--- config.mk ---
export PLATFORM = ihp-sg13g2
export DESIGN_NAME = toggle_monitor
export DESIGN_NICKNAME = d
export VERILOG_FILES = /design/src/rtl/toggle_monitor.sv
export SDC_FILE = /design/constraint.sdc
export NUM_CORES = 1
export LEC_CHECK = 0
export BUFFER_PORTS_ARGS = -buffer_cell sg13g2_buf_2
export CAP_MARGIN = 0
export CORE_MARGIN = 24
export CORE_UTILIZATION = 45
export CTS_CLUSTER_SIZE = 6
export DETAILED_ROUTE_END_ITERATION = 10
export HOLD_SLACK_MARGIN = 0.1
export PLACE_DENSITY = 0.68
export REMOVE_ABC_BUFFERS = 1
export SETUP_SLACK_MARGIN = 0.3
export SLEW_MARGIN = 20
export SYNTH_ARGS = -nofsm -noshare
export SYNTH_HDL_FRONTEND = slang
export SYNTH_SLANG_ARGS = --single-unit
--- constraint.sdc ---
create_clock -name clock -period 2.02 [get_ports clock]
set_input_delay 0.101 -clock clock [delete_from_list [all_inputs] [get_ports clock]]
set_output_delay 0.101 -clock clock [all_outputs]
set_load 0.05 [all_outputs]
--- src/rtl/toggle_monitor.sv ---
// Half-period monitor for the count7 toggle divider: measures each toggle interval,
// qualifies it against EXP_HALF +/- TOL, declares lock and requests a divider resync on loss.
//
// state   | meaning
// --------+----------------------------------------------------------
// IDLE    | monitor disabled, waiting for enable
// ACQUIRE | waiting for the first toggle edge to start interval timing
// TRACK   | measuring intervals, counting consecutive good ones
// LOCKED  | LOCK_N good intervals seen, lock asserted
// RESYNC  | resync pulse to the divider for RESYNC_LEN cycles
module toggle_monitor #(
  parameter int EXP_HALF   = 8,
  parameter int TOL        = 1,
  parameter int LOCK_N     = 4,
  parameter int RESYNC_LEN = 2,
  parameter int CNT_W      = 8
) (
  input  logic             clock,
  input  logic             reset_n,
  input  logic             enable,
  input  logic             toggle_in,
  output logic             edge_pulse,
  output logic [CNT_W-1:0] half_period,
  output logic             lock,
  output logic             err_pulse,
  output logic [7:0]       err_count,
  output logic             resync
);

  localparam int LO_I = (EXP_HALF > TOL) ? (EXP_HALF - TOL) : 0;
  localparam logic [CNT_W-1:0] LO_LIM  = CNT_W'(LO_I);
  localparam logic [CNT_W-1:0] HI_LIM  = CNT_W'(EXP_HALF + TOL);
  localparam logic [CNT_W-1:0] TMO_LIM = CNT_W'(EXP_HALF + TOL + 1);
  localparam logic [7:0]       LOCK_M1 = 8'(LOCK_N - 1);
  localparam logic [7:0]       RS_LOAD = 8'(RESYNC_LEN - 1);

  typedef enum logic [2:0] {
    S_IDLE,
    S_ACQUIRE,
    S_TRACK,
    S_LOCKED,
    S_RESYNC
  } state_t;

  state_t           state;
  logic             toggle_d;
  logic [CNT_W-1:0] cnt;
  logic [7:0]       good_cnt;
  logic [7:0]       rs_cnt;

  logic             tog_edge;
  logic             good;
  logic             timeout;
  logic [CNT_W-1:0] cnt_inc;
  logic [7:0]       err_inc;

  always_comb begin
    tog_edge = toggle_in ^ toggle_d;
    good     = (cnt >= LO_LIM) && (cnt <= HI_LIM);
    // an edge landing exactly on the timeout count is judged as a bad interval instead
    timeout  = (cnt == TMO_LIM) && !tog_edge;
    cnt_inc  = (cnt == {CNT_W{1'b1}}) ? cnt : cnt + CNT_W'(1);
    err_inc  = (err_count == 8'hFF) ? err_count : err_count + 8'd1;
  end

  always_ff @(posedge clock) begin
    if (!reset_n) begin
      state       <= S_IDLE;
      toggle_d    <= 1'b0;
      cnt         <= '0;
      good_cnt    <= '0;
      rs_cnt      <= '0;
      edge_pulse  <= 1'b0;
      half_period <= '0;
      lock        <= 1'b0;
      err_pulse   <= 1'b0;
      err_count   <= '0;
      resync      <= 1'b0;
    end else begin
      // tracked in every state so that enabling never sees a stale edge
      toggle_d   <= toggle_in;
      edge_pulse <= 1'b0;
      err_pulse  <= 1'b0;

      if (!enable) begin
        state    <= S_IDLE;
        lock     <= 1'b0;
        resync   <= 1'b0;
        cnt      <= '0;
        good_cnt <= '0;
        rs_cnt   <= '0;
      end else begin
        case (state)
          S_IDLE: begin
            cnt   <= '0;
            state <= S_ACQUIRE;
          end

          S_ACQUIRE: begin
            if (tog_edge) begin
              cnt      <= CNT_W'(1);
              good_cnt <= '0;
              state    <= S_TRACK;
            end else begin
              cnt <= cnt_inc;
            end
          end

          S_TRACK: begin
            cnt <= tog_edge ? CNT_W'(1) : cnt_inc;
            if (tog_edge) begin
              edge_pulse  <= 1'b1;
              half_period <= cnt;
              if (good) begin
                good_cnt <= good_cnt + 8'd1;
                if (good_cnt == LOCK_M1) begin
                  lock  <= 1'b1;
                  state <= S_LOCKED;
                end
              end else begin
                err_pulse <= 1'b1;
                err_count <= err_inc;
                good_cnt  <= '0;
              end
            end else if (timeout) begin
              err_pulse <= 1'b1;
              err_count <= err_inc;
              good_cnt  <= '0;
              state     <= S_ACQUIRE;
            end
          end

          S_LOCKED: begin
            cnt <= tog_edge ? CNT_W'(1) : cnt_inc;
            if (tog_edge) begin
              edge_pulse  <= 1'b1;
              half_period <= cnt;
            end
            if ((tog_edge && !good) || timeout) begin
              err_pulse <= 1'b1;
              err_count <= err_inc;
              lock      <= 1'b0;
              resync    <= 1'b1;
              rs_cnt    <= RS_LOAD;
              good_cnt  <= '0;
              cnt       <= '0;
              state     <= S_RESYNC;
            end
          end

          S_RESYNC: begin
            cnt <= '0;
            if (rs_cnt == 8'd0) begin
              resync <= 1'b0;
              state  <= S_ACQUIRE;
            end else begin
              rs_cnt <= rs_cnt - 8'd1;
            end
          end

          default: begin
            lock   <= 1'b0;
            resync <= 1'b0;
            cnt    <= '0;
            state  <= S_IDLE;
          end
        endcase
      end
    end
  end

endmodule

* Word level (Yosys, flattened, before mapping)
Cells that the tools add are included.
** Storage, ports and cells
- Flip-flop bits (word level) :: 48
- Input bits :: 4
- Word-level logic and storage cells :: 104
** Operators by class
- Add/sub/neg operators :: 4
- $lt $le $gt $ge :: 2
- Equality and inequality tests :: 19
- Muxes and demuxes :: 41
- Bitwise operators :: 3
- Reduce and logical (&&, ||, !) cells :: 24
** Operators by type and width (number)
- 8-bit two-way mux :: 15
- 8-bit case mux with 2 select lines :: 3
- 8-bit by 1-bit adder with 8-bit output (second input constant) :: 3
- 8-bit case mux with 3 select lines :: 1
- 3-bit two-way mux :: 7
- 8-bit == test (second input constant) :: 2
- 3-bit case mux with 5 select lines :: 1
- 2-bit inequality test (second input constant) :: 7
- 3-bit inequality test (second input constant) :: 4
- 3-bit AND reduction :: 4
- 1-bit two-way mux :: 11
- 5-bit AND reduction :: 2
- 8-bit by 2-bit == test with 1-bit output (second input constant) :: 1
- 8-bit by 4-bit == test with 1-bit output (second input constant) :: 1
- 8-bit by 3-bit >= comparator with 1-bit output (second input constant) :: 1
- 8-bit by 4-bit <= comparator with 1-bit output (second input constant) :: 1
- 8-bit zero test :: 1
- 8-bit by 1-bit subtractor with 8-bit output (second input constant) :: 1
- 3-bit by 2-bit == test with 1-bit output (second input constant) :: 2
- 1-bit case mux with 3 select lines :: 2
- 6-bit AND reduction :: 1
- 3-bit OR reduction :: 2
- 4-bit AND reduction :: 1
- 2-bit nonzero test :: 2
- 12 further kinds :: 17

* Logic depth before layout (Yosys ltp)
Gate-level depths: netlist of run 1.
- Word-level depth :: 7
- Depth in mapped cells :: 8
- Depth with buffers taken out :: 6

* Worst setup path after synthesis of run 1
Ideal clock, no wire load.
- Path kind :: register to register
- From :: register cnt[5]
- To :: register good_cnt[1]
- Data arrival time :: 1143 ps
- Data required time :: 1894 ps
- Path slack :: 751 ps
- Stages on the path, launching flop included :: 9
- Path buffers :: 2
- Clock period less this slack :: 1269 ps
- Path through :: dfrbpq_1 -> or4_1 -> buf_4 -> nor4_2 -> nor2_2 -> or4_1 -> buf_2 -> o21ai_1 -> a21oi_1
** On the way
- Cells in the longest elaborated chain, start to end :: 7
- Elaborated cells on any way between the ends :: 14
- Classes of those cells :: 2 x order compare; 3 x eq/ne; 3 x mux; 6 x reduce/logical
** RTL lines
- from (decl) :: line 47 : logic [CNT_W-1:0] cnt;
- from (signal assigned) :: line 105 : cnt <= cnt_inc;
- from (signal assigned) :: line 110 : cnt <= tog_edge ? CNT_W'(1) : cnt_inc;
- from (signal assigned) :: line 134 : cnt <= tog_edge ? CNT_W'(1) : cnt_inc;
- 8-bit by 3-bit >= comparator with 1-bit output or 8-bit by 4-bit <= comparator with 1-bit output (tied branches) :: line 59 : good = (cnt >= LO_LIM) && (cnt <= HI_LIM);
- 1-bit logical AND :: line 59
- 1-bit zero test :: line 139 : if ((tog_edge && !good) || timeout) begin
- 1-bit logical AND :: line 139
- 1-bit logical OR :: line 139
- 2-bit inequality test (no line)
- 4-bit AND reduction (no line)
- to (signal assigned) :: line 115 : good_cnt <= good_cnt + 8'd1;
- to (decl) :: line 48 : logic [7:0] good_cnt;
Parallel ways exist; a longest one is shown, timed or not.
A chain may end at the register's enable or synchronous reset.

* Worst setup path in the final report of run 1
- From :: input port toggle_in
- To :: register good_cnt[7]
** On the way
- Cells in the longest elaborated chain, start to end :: 6
- Elaborated cells on any way between the ends :: 11
- Classes of those cells :: 3 x eq/ne; 2 x mux; 1 x bitwise; 5 x reduce/logical
** RTL lines
- from (decl) :: line 21 : input logic toggle_in,
- 1-bit XOR * :: line 58 : tog_edge = toggle_in ^ toggle_d;
- 1-bit zero test :: line 61 : timeout = (cnt == TMO_LIM) && !tog_edge;
- 1-bit logical AND :: line 61
- 1-bit logical OR :: line 139
- 2-bit inequality test (no line)
- 4-bit AND reduction (no line)
Every way passes the cells marked *; elsewhere a longest branch is shown, timed or not.

==> results of run 1 <==
worst max path at each step:
| stage | startpoint | to | slack (ns) | cells past startpoint |
|---|---|---|---|---|
| 2_1_floorplan | cnt[5]$_SDFF_PN0_ | good_cnt[1]$_SDFFE_PN0P_ | 0.66 | 6 |
| 3_3_place_gp | cnt[5]$_SDFF_PN0_ | err_count[6]$_SDFFE_PN0P_ | 0.58 | 7 |
| 3_5_place_dp | cnt[5]$_SDFF_PN0_ | rs_cnt[5]$_SDFFE_PN0P_ | 0.54 | 6 |
| 4_1_cts | toggle_in | good_cnt[7]$_SDFFE_PN0P_ | 0.50 | 7 |
| 5_1_grt | cnt[5]$_SDFF_PN0_ | err_count[2]$_SDFFE_PN0P_ | 0.40 | 7 |
| 6_report | toggle_in | good_cnt[7]$_SDFFE_PN0P_ | 0.50 | 7 |
flip-flops by register name, indices dropped and copies added (netlist names):
register / count
err_pulse: 1
err_count: 8
edge_pulse: 1
resync: 1
state: 3
cnt: 8
half_period: 8
lock: 1
rs_cnt: 8
good_cnt: 8
toggle_d: 1
synthesized netlist by cell type (all sizes together) (6+ instances only):
master  instances  area, um2
a21oi          23        214
and2           23        209
buf            10        102
or4             6       87.1
nor4            7       87.1
xnor2           6       87.1
o21ai          17        154
nand4           6       65.3
nand2          16        116
dfrbpq         48       2350
inv             9       49.0
nand2b          8       78.0
mux2            9        165
nor2           19        145
nor3           21        205
nand3           6       54.4
xor2            9        131
tightest hold or removal path, cell delays in order:
cell and delay [ns]:
buf_2 0.07, nand2_1 0.13, nor2_1 0.07
routing by layer:
metal   global-route usage, %  up-vias
Metal4                      0        0
Metal3                   7.22       15
Metal2                   12.1      861
Metal5                      0        -
Metal1                      -     1082
area by class of cell:
type                       instances  area [um2]
multi-input combinational        199        2070
inverter                           9        49.0
fill                             574        4650
clock buffer                       9         131
tie                               48         348
timing repair buffer              34         307
sequential                        48        2350
per-stage QoR:
step                hold slack (ns)  utilization, %  area [um2]  power (W)
global route                  0.162            53.0        5250    0.00176
finish                        0.170            53.0        5250    0.00171
global placement              0.275            51.4        5090    0.00136
floorplan                     0.188               -        4820    0.00134
detailed placement            0.278            51.4        5090    0.00136
CTS                           0.162            53.0        5250    0.00172
cell families after synthesis:
| family | share of synthesized area, % |
|---|---|
| DFF | 51.4 |
| AOI/OAI and AO/OA | 9.04 |
| muxes | 3.61 |
| xor gates and xnor gates | 4.76 |
| other | 0.159 |
| buffers and inverters | 3.29 |
| and+or+nand+nor | 27.8 |
where the power goes:
group	internal [W]	switching (W)
logic	0.0000160	0.0000394
clock network	0.000164	0.000198
registers	0.00129	0.00000367
what timing repair did:
item	in CTS	in global routing
gates resized for setup	0	0
endpoints found under the hold margin	6	0
hold buffers	2	0
==> results by group, run 1 <==
Run status
  – Status: complete, no violations

Synth
  – Synth cell types: 36
  – Cell area after synthesis: 0.00458 mm2
  – Syn_area_per_cell: 17.1 um2
  – Post-synthesis sequential area ratio: 51.4%
  – Synthesis-stage register bit count: 48
  – Mapped Cells: 267
  – Synth Flop Type: dfrbpq_1
  – YS warnings: 1

Worst setup path
  – Worst Path Buf+Inv: 2
  – Crit Path Max Fanout: 8
  – Critical path's top delay family: simple AND/OR/NAND/NOR gates
  – Critical path data arrival time: 1.63 ns
  – CP startpoint kind: primary input
  – R2r startpoint: cnt[5]$_SDFF_PN0_
  – Setup slack, reg-to-reg: 0.55 ns
  – CP max-delay cell: dlygate4sd3_1
  – Cell depth of the worst flop-to-flop path: 7
  – Slowest stage delay, CP: 0.36 ns
  – CP required: 2.12 ns
  – Setup Crit Path Kind: primary input to flop
  – R2R Path End: err_count[6]$_SDFFE_PN0P_
  – Crit-path cells: dlygate4sd3_1 > buf_2 > xor2_1 > nand3_1 > nor3_2 > nand4_1 > a21oi_1
  – Kind of end point of the critical path: flop

Detailed routing
  – Vias per cell: 5.64
  – Final WL: 7.17 mm
  – WL Metal2: 4.09 mm
  – Wire per inst: 20.6 um
  – Post-DRT Antenna Nets: 0
  – DRC Markers: 0
  – Metal3 wire len: 3.01 mm
  – Uppermost layer routed: Metal4
  – Total number of vias: 1,958
  – Detail Route Metal4 WL: 60 um
  – Drt first pass iters: 4
  – Initial DRC count: 122

Layout
  – Area grow syn2layout: 14.8%
  – ANT cells: 0
  – Fraction of layout cells with a size suffix above 1: 11.8%
  – Most frequent cells in the layout: dfrbpq_1 (48), tiehi (48), and2_1 (23), buf_2 (23), a21oi_1 (22)
  – Layout net count: 353
  – Final non-filler cell total: 347

Power
  – Pleak: 308 nW
  – PD cells: 325 mW/mm2
  – Worst vdd ir: 3.23 mV

Clock network
  – Clk sinks: 48
  – Clock root cell: buf_4
  – H-tree depth: 3
  – Reg clk slew, reported paths: 0.05 ns
  – Total CTS buffers: 9
  – CTS tree: built
  – Post-CTS setup buffers: 0
  – Longest Clk Path Bufs: 2
  – Worst-Skew Late Latency: 0.23 ns

Global routing
  – GR Overflow Total: 0
  – Largest net degree at the start of global routing: 9
  – First-pass GRT wire length: 11.8 mm
  – Vias in the first global route: 1,942
  – Initial antenna violation count: 0
  – Overall global routing resource usage: 4.70%

STA
  – Final Hold Viols: 0
  – Worst-Margin Slew: 0.323 ns
  – Max-fanout violation count: 0
  – Tmin final: 1.52 ns
  – Relative slew slack: 87.1%
  – Setup violators final: 0
  – Setup_tns: 0 ns
  – Final period util: 75.5%
  – Max frequency: 0.656 GHz
  – Pins Over Slew Limit: 0
  – RSZ-0062 raised after global routing: false
  – Worst Skew: 0.00430 ns
  – Final setup margin: 0.496 ns

Floorplan
  – Io pins: 24
  – Core area: 0.00991 mm2
  – DIE AREA: 0.0222 mm2
  – Die H: 149 um
  – Die X: 149 um
  – FP Rows: 26
  – Initial Utilization: 46.2%
  – Tapcells: 0

Placement
  – Port bufs: 23
  – Gpl congestion: 0.484
  – Place WS: 0.538 ns
  – Dpl cells: 336
  – Placed wire-length estimate: 5.45 mm

Flow run
  – MaxCap Viol Count: 0

Hold path
  – Hold EP: state[2]$_SDFFE_PN0P_
  – Hold WC Path Type: primary input to flop
  – Worst Hold Launch: enable
  – Worst Hold Depth: 3
No activity file was read; power rests on OpenSTA's default activity.
==> inputs of run 2 (changes only) <==
Settings changed: PLACE_DENSITY 0.68 to 0.7.
Clock period 2.02 ns to 1.3 ns, I/O delays scaled along.
==> run 2 against run 1 <==
Global-route usage up 0.36 points. Die area unchanged. Sequential power up 56%. Cell count up 15%. Highest routed layer unchanged.
==> results by group, run 2 (same netlist as run 1, synthesis figures left out) <==
Power
  – Pleak: 281 nW (-8.9%)
  – Internal power: 0.00230 W (+57%)
  – Switching part of the total: 14.5% (+0.34 points)
  – Comb pwr share: 4.6% (+1.4 points)
  – NetSw: 0.000389 W (+62%)
  – Worst vdd ir: 4.32 mV (+34%)
  – PD cells: 452 mW/mm2 (+39%)
  – Sequential power share: 74.5% (-1.1 points)
  – Clock power frac: 20.9% (-0.3 points)

Clock network
  – Worst-Skew Late Latency: 0.24 ns (about the same)
  – Longest Clk Path Bufs: 2 (unchanged)
  – Clk sinks: 48 (unchanged)
  – CTS tree: built
  – H-tree depth: 3 (unchanged)
  – Total CTS buffers: 9 (unchanged)
  – Reg clk slew, reported paths: 0.05 ns (about the same)
  – Clock root cell: buf_4

Detailed routing
  – Final WL: 8.00 mm (+12%)
  – Initial DRC count: 148 (+21%)
  – Vias per cell: 5.53 (-2.0%)
  – Drt first pass iters: 4 (unchanged)
  – Post-DRT Antenna Nets: 0 (unchanged)
  – DRC Markers: 0 (unchanged)
  – Total number of vias: 2,206 (+13%)
  – Wire per inst: 20.0 um (-2.9%)

STA
  – Pins Over Slew Limit: 0 (unchanged)
  – Setup_tns: 0 ns (unchanged)
  – Worst Skew: 0.00678 ns (+0.00248 ns)
  – Setup violators final: 0 (unchanged)
  – RSZ-0062 raised after global routing: true
  – Final period util: 98.2%
  – Max frequency: 0.783 GHz
  – Worst-Margin Slew: 0.187 ns (-0.136 ns)
  – Relative slew slack: 92.5% (+5.4 points)
  – Tmin final: 1.28 ns
  – Final Hold Viols: 0 (unchanged)
  – Final setup margin: 0.0236 ns (-0.472 ns)
  – Max-fanout violation count: 0 (unchanged)

Floorplan
  – Initial Utilization: 46.2% (unchanged)
  – Tapcells: 0 (unchanged)
  – Io pins: 24 (unchanged)
  – Core area: 0.00991 mm2 (unchanged)
  – Die X: 149 um (unchanged)
  – Die H: 149 um (unchanged)
  – DIE AREA: 0.0222 mm2 (unchanged)
  – FP Rows: 26 (unchanged)

Global routing
  – Vias in the first global route: 2,161 (+11%)
  – GR Overflow Total: 0 (unchanged)
  – Overall global routing resource usage: 5.06% (+0.36 points)
  – First-pass GRT wire length: 12.6 mm (+7.3%)
  – Largest net degree at the start of global routing: 9 (unchanged)
  – Initial antenna violation count: 0 (unchanged)

Layout
  – Commonest non-fill, non-tap cell in the layout: tiehi
  – Area of the multi-input gates: 0.00225 mm2 (+9.0%)
  – Area grow syn2layout: 30.1%
  – Fraction of layout cells with a size suffix above 1: 25.6% (+14 points)
  – ANT cells: 0 (unchanged)
  – Filler Cells Inserted: 511 (-11%)
  – Most frequent cells in the layout: tiehi (48), dfrbpq_1 (41), buf_1 (40)
  – Sequential cell area: 0.00236 mm2 (+0.54%)
  – Layout net count: 405 (+15%)

Worst setup path
  – CP startpoint kind: flop
  – CP required: 1.43 ns (-0.69 ns)
  – CP max-delay cell: or4_1
  – Slowest stage delay, CP: 0.24 ns (-0.12 ns)
  – Setup Crit Path Kind: flop to flop
  – Crit-path cells: or4_1 > nor4_2 > nor2_2 > buf_4 > buf_8 > nor3_1 > xor2_1 > and2_1
  – Critical path data arrival time: 1.40 ns (-0.23 ns)
  – Crit Path Max Fanout: 8 (unchanged)
  – Kind of end point of the critical path: flop

Run status
  – Status: complete, no violations

Flow run
  – MaxCap Viol Count: 0 (unchanged)

Placement
  – Place WS: -0.00173 ns (-0.540 ns)
  – Placed wire-length estimate: 5.69 mm (+4.3%)
  – Port bufs: 23 (unchanged)
  – Gpl congestion: 0.486 (+0.29%)

Hold path
  – Hold WC Path Type: primary input to flop
==> run 2: critical path: cells and delay by family, from the launching register on <==
family	cells	cell delay (ns)
AND/OR/NAND/NOR	5	0.67
flip-flops	1	0.19
buffers and inverters	2	0.17
XOR/XNOR	1	0.13
==> run 2: cell type report <==
| cell class | count | share of cell area, % |
|---|---|---|
| Sequential cell | 48 | 39.7 |
| Multi-Input combinational cell | 199 | 37.8 |
| Timing Repair Buffer | 86 | 13.6 |
| Tie cell | 48 | 5.85 |
| Clock buffer | 9 | 2.19 |
| Inverter | 9 | 0.823 |
==> run 2: through the flow <==
step / area [um2] / instances / power [W] / utilization [%] / hold slack [ns]
global route: 5950 / 399 / 0.00278 / 60.1 / 0.127
detailed placement: 5280 / 361 / 0.00212 / 53.3 / 0.256
global placement: 5280 / 361 / 0.00212 / 53.3 / 0.253
floorplan: 4820 / 304 / 0.00208 / - / 0.152
finish: 5950 / 399 / 0.00269 / 60.1 / 0.128
CTS: 5690 / 388 / 0.00270 / 57.4 / 0.105
==> run 2: repair_timing <==
item | CTS | global route
endpoints found under the hold margin | 6 | 0
setup buffers | 16 | 11
pin swaps | 21 | 20
hold buffers | 2 | 0
cloned | 0 | 0
setup endpoints to repair | 47 | 46
resized for setup | 25 | 35
==> run 2: final timing paths <==
kind	start	end	slack (ns)	cells past startpoint
setup / recovery	cnt[6]$_SDFF_PN0_	err_count[4]$_SDFFE_PN0P_	0.02	8
hold / removal	reset_n	cnt[0]$_SDFF_PN0_	0.13	5
setup reg to reg	cnt[6]$_SDFF_PN0_	err_count[4]$_SDFFE_PN0P_	0.02	8
hold reg to reg	rs_cnt[7]$_SDFFE_PN0P_	rs_cnt[7]$_SDFFE_PN0P_	0.30	2
==> run 2: power groups by stage <==
| stage | combinational [W] | clock [W] | sequential, W |
|---|---|---|---|
| floorplan | 0.0000532 | 0 | 0.00203 |
| CTS | 0.000108 | 0.000588 | 0.00200 |
| global placement | 0.0000858 | 0 | 0.00203 |
| global route | 0.000136 | 0.000638 | 0.00200 |
| finish | 0.000124 | 0.000563 | 0.00201 |
| detailed placement | 0.0000862 | 0 | 0.00203 |
==> run 2: metal layers <==
layer / vias to the layer above / track usage, % / routed length [um]
Metal5: - / 0 / 0
Metal4: 0 / 0.105 / 251
Metal3: 55 / 7.32 / 3120
Metal2: 956 / 13.6 / 4620
Metal1: 1195 / - / -
==> inputs of run 3 (changes only) <==
Settings changed: CELL_PAD_IN_SITES_DETAIL_PLACEMENT set to 0, CELL_PAD_IN_SITES_GLOBAL_PLACEMENT set to 1, CORE_UTILIZATION 45 to 43, PLACE_DENSITY 0.7 to 0.8.
==> run 3 against run 2 <==
Cell count rose by 2.8%. Sequential power is essentially flat. Non-clock buffer count grew 11. Total power down 0.23%. Critical path depth down 1. Combinational power shrank 9.7%. Count of clock-buffer cells in the layout did not move. Register-to-register slack improved by 0.05 ns. Critical path type unchanged. Highest routed layer unchanged.
==> results by group, run 3 (same netlist as run 1, synthesis figures left out) <==
Clock network
  – Total CTS buffers: 9 (unchanged)
  – CTS tree: built
  – Clk sinks: 48 (unchanged)
  – Worst-Skew Late Latency: 0.23 ns (about the same)
  – Longest Clk Path Bufs: 2 (unchanged)
  – Clock root cell: buf_4
  – Reg clk slew, reported paths: 0.05 ns (about the same)
  – H-tree depth: 3 (unchanged)

Worst setup path
  – R2R Path End: good_cnt[7]$_SDFFE_PN0P_
  – Setup slack, reg-to-reg: 0.08 ns (+0.05 ns)
  – Setup Crit Path Kind: flop to flop
  – CP startpoint kind: flop
  – Kind of end point of the critical path: flop
  – Cell depth of the worst flop-to-flop path: 7 (-1)
  – CP required: 1.41 ns (-0.02 ns)
  – R2r startpoint: cnt[4]$_SDFF_PN0_
  – Crit Path Max Fanout: 8 (unchanged)
  – Critical path data arrival time: 1.34 ns (-0.06 ns)

Layout
  – Filler Cells Inserted: 566 (+11%)
  – Final core utilization: 59.2% (-0.87 points)
  – Layout net count: 416 (+2.7%)
  – Final Cell Area: 0.00598 mm2 (+0.43%)
  – Fraction of layout cells with a size suffix above 1: 23.9% (-1.7 points)
  – Commonest non-fill, non-tap cell in the layout: buf_1
  – ANT cells: 0 (unchanged)
  – Sequential cell area: 0.00236 mm2 (about the same)
  – Area grow syn2layout: 30.7%
  – Most frequent cells in the layout: buf_1 (49), tiehi (48), dfrbpq_1 (42)
  – Area of the multi-input gates: 0.00223 mm2 (-0.97%)

Detailed routing
  – DRC Markers: 0 (unchanged)
  – Final WL: 8.16 mm (+2.0%)
  – Metal3 wire len: 3.40 mm (+8.9%)
  – Post-DRT Antenna Nets: 0 (unchanged)
  – Total number of vias: 2,185 (-0.95%)
  – Initial DRC count: 94 (-36%)
  – WL Metal2: 4.68 mm (+1.2%)
  – Vias per cell: 5.33 (-3.6%)
  – Wire per inst: 19.9 um (-0.74%)
  – Drt first pass iters: 4 (unchanged)
  – Detail Route Metal4 WL: 78 um (-69%)

STA
  – Max-fanout violation count: 0 (unchanged)
  – Final hold slack: 0.128 ns (-0.000494 ns)
  – Worst Skew: 0.00384 ns (-0.00294 ns)
  – RSZ-0062 raised after global routing: true
  – Setup_tns: 0 ns (unchanged)
  – Worst-Margin Slew: 0.215 ns (+0.0284 ns)
  – Final period util: 94.2% (-4.0 points)
  – Setup violators final: 0 (unchanged)
  – Tmin final: 1.22 ns (-0.0521 ns)
  – Final Hold Viols: 0 (unchanged)
  – Relative slew slack: 91.4% (-1.1 points)
  – Pins Over Slew Limit: 0 (unchanged)
  – Max frequency: 0.817 GHz (+4.3%)

Hold path
  – Worst Hold Depth: 5 (unchanged)
  – Worst Hold Launch: reset_n
  – Hold WC Path Type: primary input to flop
  – Hold EP: cnt[0]$_SDFF_PN0_

Floorplan
  – Die X: 151 um (+1.6%)
  – DIE AREA: 0.0228 mm2 (+3.1%)
  – Die H: 151 um (+1.6%)
  – Tapcells: 0 (unchanged)
  – Initial Utilization: 45.3% (-0.86 points)
  – Core area: 0.0101 mm2 (+1.9%)
  – FP Rows: 26 (unchanged)
  – Io pins: 24 (unchanged)

Global routing
  – Overall global routing resource usage: 4.91% (-0.15 points)
  – GR Overflow Total: 0 (unchanged)
  – First-pass GRT wire length: 12.7 mm (+0.63%)
  – Largest net degree at the start of global routing: 9 (unchanged)
  – Vias in the first global route: 2,161 (unchanged)
  – Initial antenna violation count: 0 (unchanged)

Power
  – PD cells: 449 mW/mm2 (-0.65%)
  – Pleak: 280 nW (-0.22%)
  – Worst vdd ir: 4.17 mV (-3.4%)
  – Final Power: 0.00269 W (-0.23%)

Placement
  – Gpl congestion: 0.444 (-8.7%)
  – Port bufs: 23 (unchanged)
  – Placed wire-length estimate: 5.82 mm (+2.3%)
  – Cell Area, Placed: 0.00532 mm2 (+0.79%)

Flow run
  – MaxCap Viol Count: 0 (unchanged)

Run status
  – Status: complete, no violations
-- run 3: cell count changes in the layout (fill, tap and decap cells not counted), moves of 3 or more --
cell     delta
nor2_2      -5
nor2_1      +5
a21oi_1     -3
buf_1       +9
buf_2       +5
a21oi_2     +3
-- run 3: critical path: stages, from the launching register on --
cell      delay [ns]
dfrbpq_1        0.18
or4_1           0.22
nor4_2          0.11
nor2_2          0.10
or4_1           0.22
buf_8           0.10
o21ai_1         0.09
a21oi_1         0.08
-- run 3: where the power goes --
part | internal, W | switching, W
logic | 0.0000403 | 0.0000717
clock network | 0.000255 | 0.000315
registers | 0.00200 | 0.00000481
-- run 3: worst max path at each step --
stage | from | end | slack [ns] | cells past startpoint
after floorplan | cnt[5]$_SDFF_PN0_ | good_cnt[1]$_SDFFE_PN0P_ | -0.06 | 6
after global placement | cnt[4]$_SDFF_PN0_ | err_count[1]$_SDFFE_PN0P_ | 0.02 | 7
after detailed placement | cnt[4]$_SDFF_PN0_ | err_count[0]$_SDFFE_PN0P_ | 0.004 | 7
after CTS | cnt[4]$_SDFF_PN0_ | rs_cnt[3]$_SDFFE_PN0P_ | 0.06 | 6
after global routing | cnt[4]$_SDFF_PN0_ | err_count[0]$_SDFFE_PN0P_ | -0.01 | 7
final | cnt[4]$_SDFF_PN0_ | good_cnt[7]$_SDFFE_PN0P_ | 0.08 | 7
-- run 3: what timing repair did --
action | 4_1_cts | 5_1_grt
resized for setup | 26 | 32
setup buffers | 16 | 16
endpoints found under the setup margin | 47 | 46
pin swaps | 7 | 25
endpoints found under the hold margin | 4 | 0
hold buffers | 2 | 0
-- run 3: cell type report --
cell class | instances | share of cell area, %
multi-input cells | 199 | 37.3
inverters | 9 | 0.819
flip-flops and latches | 48 | 39.5
clock buffers | 9 | 2.18
tie cells | 48 | 5.83
repair buffers | 97 | 14.4
-- run 3: through the flow --
stage / setup slack, ns / cells
floorplan: -0.0562 / 304
global placement: 0.0193 / 367
detailed placement: 0.00438 / 367
CTS: 0.0601 / 394
global route: -0.0119 / 410
finish: 0.0757 / 410
-- run 3: metal layers --
metal	GRT usage (%)	part of all wire, %
Metal3	7.62	42
Metal2	12.6	57
Metal5	0	0
Metal4	0	0.96
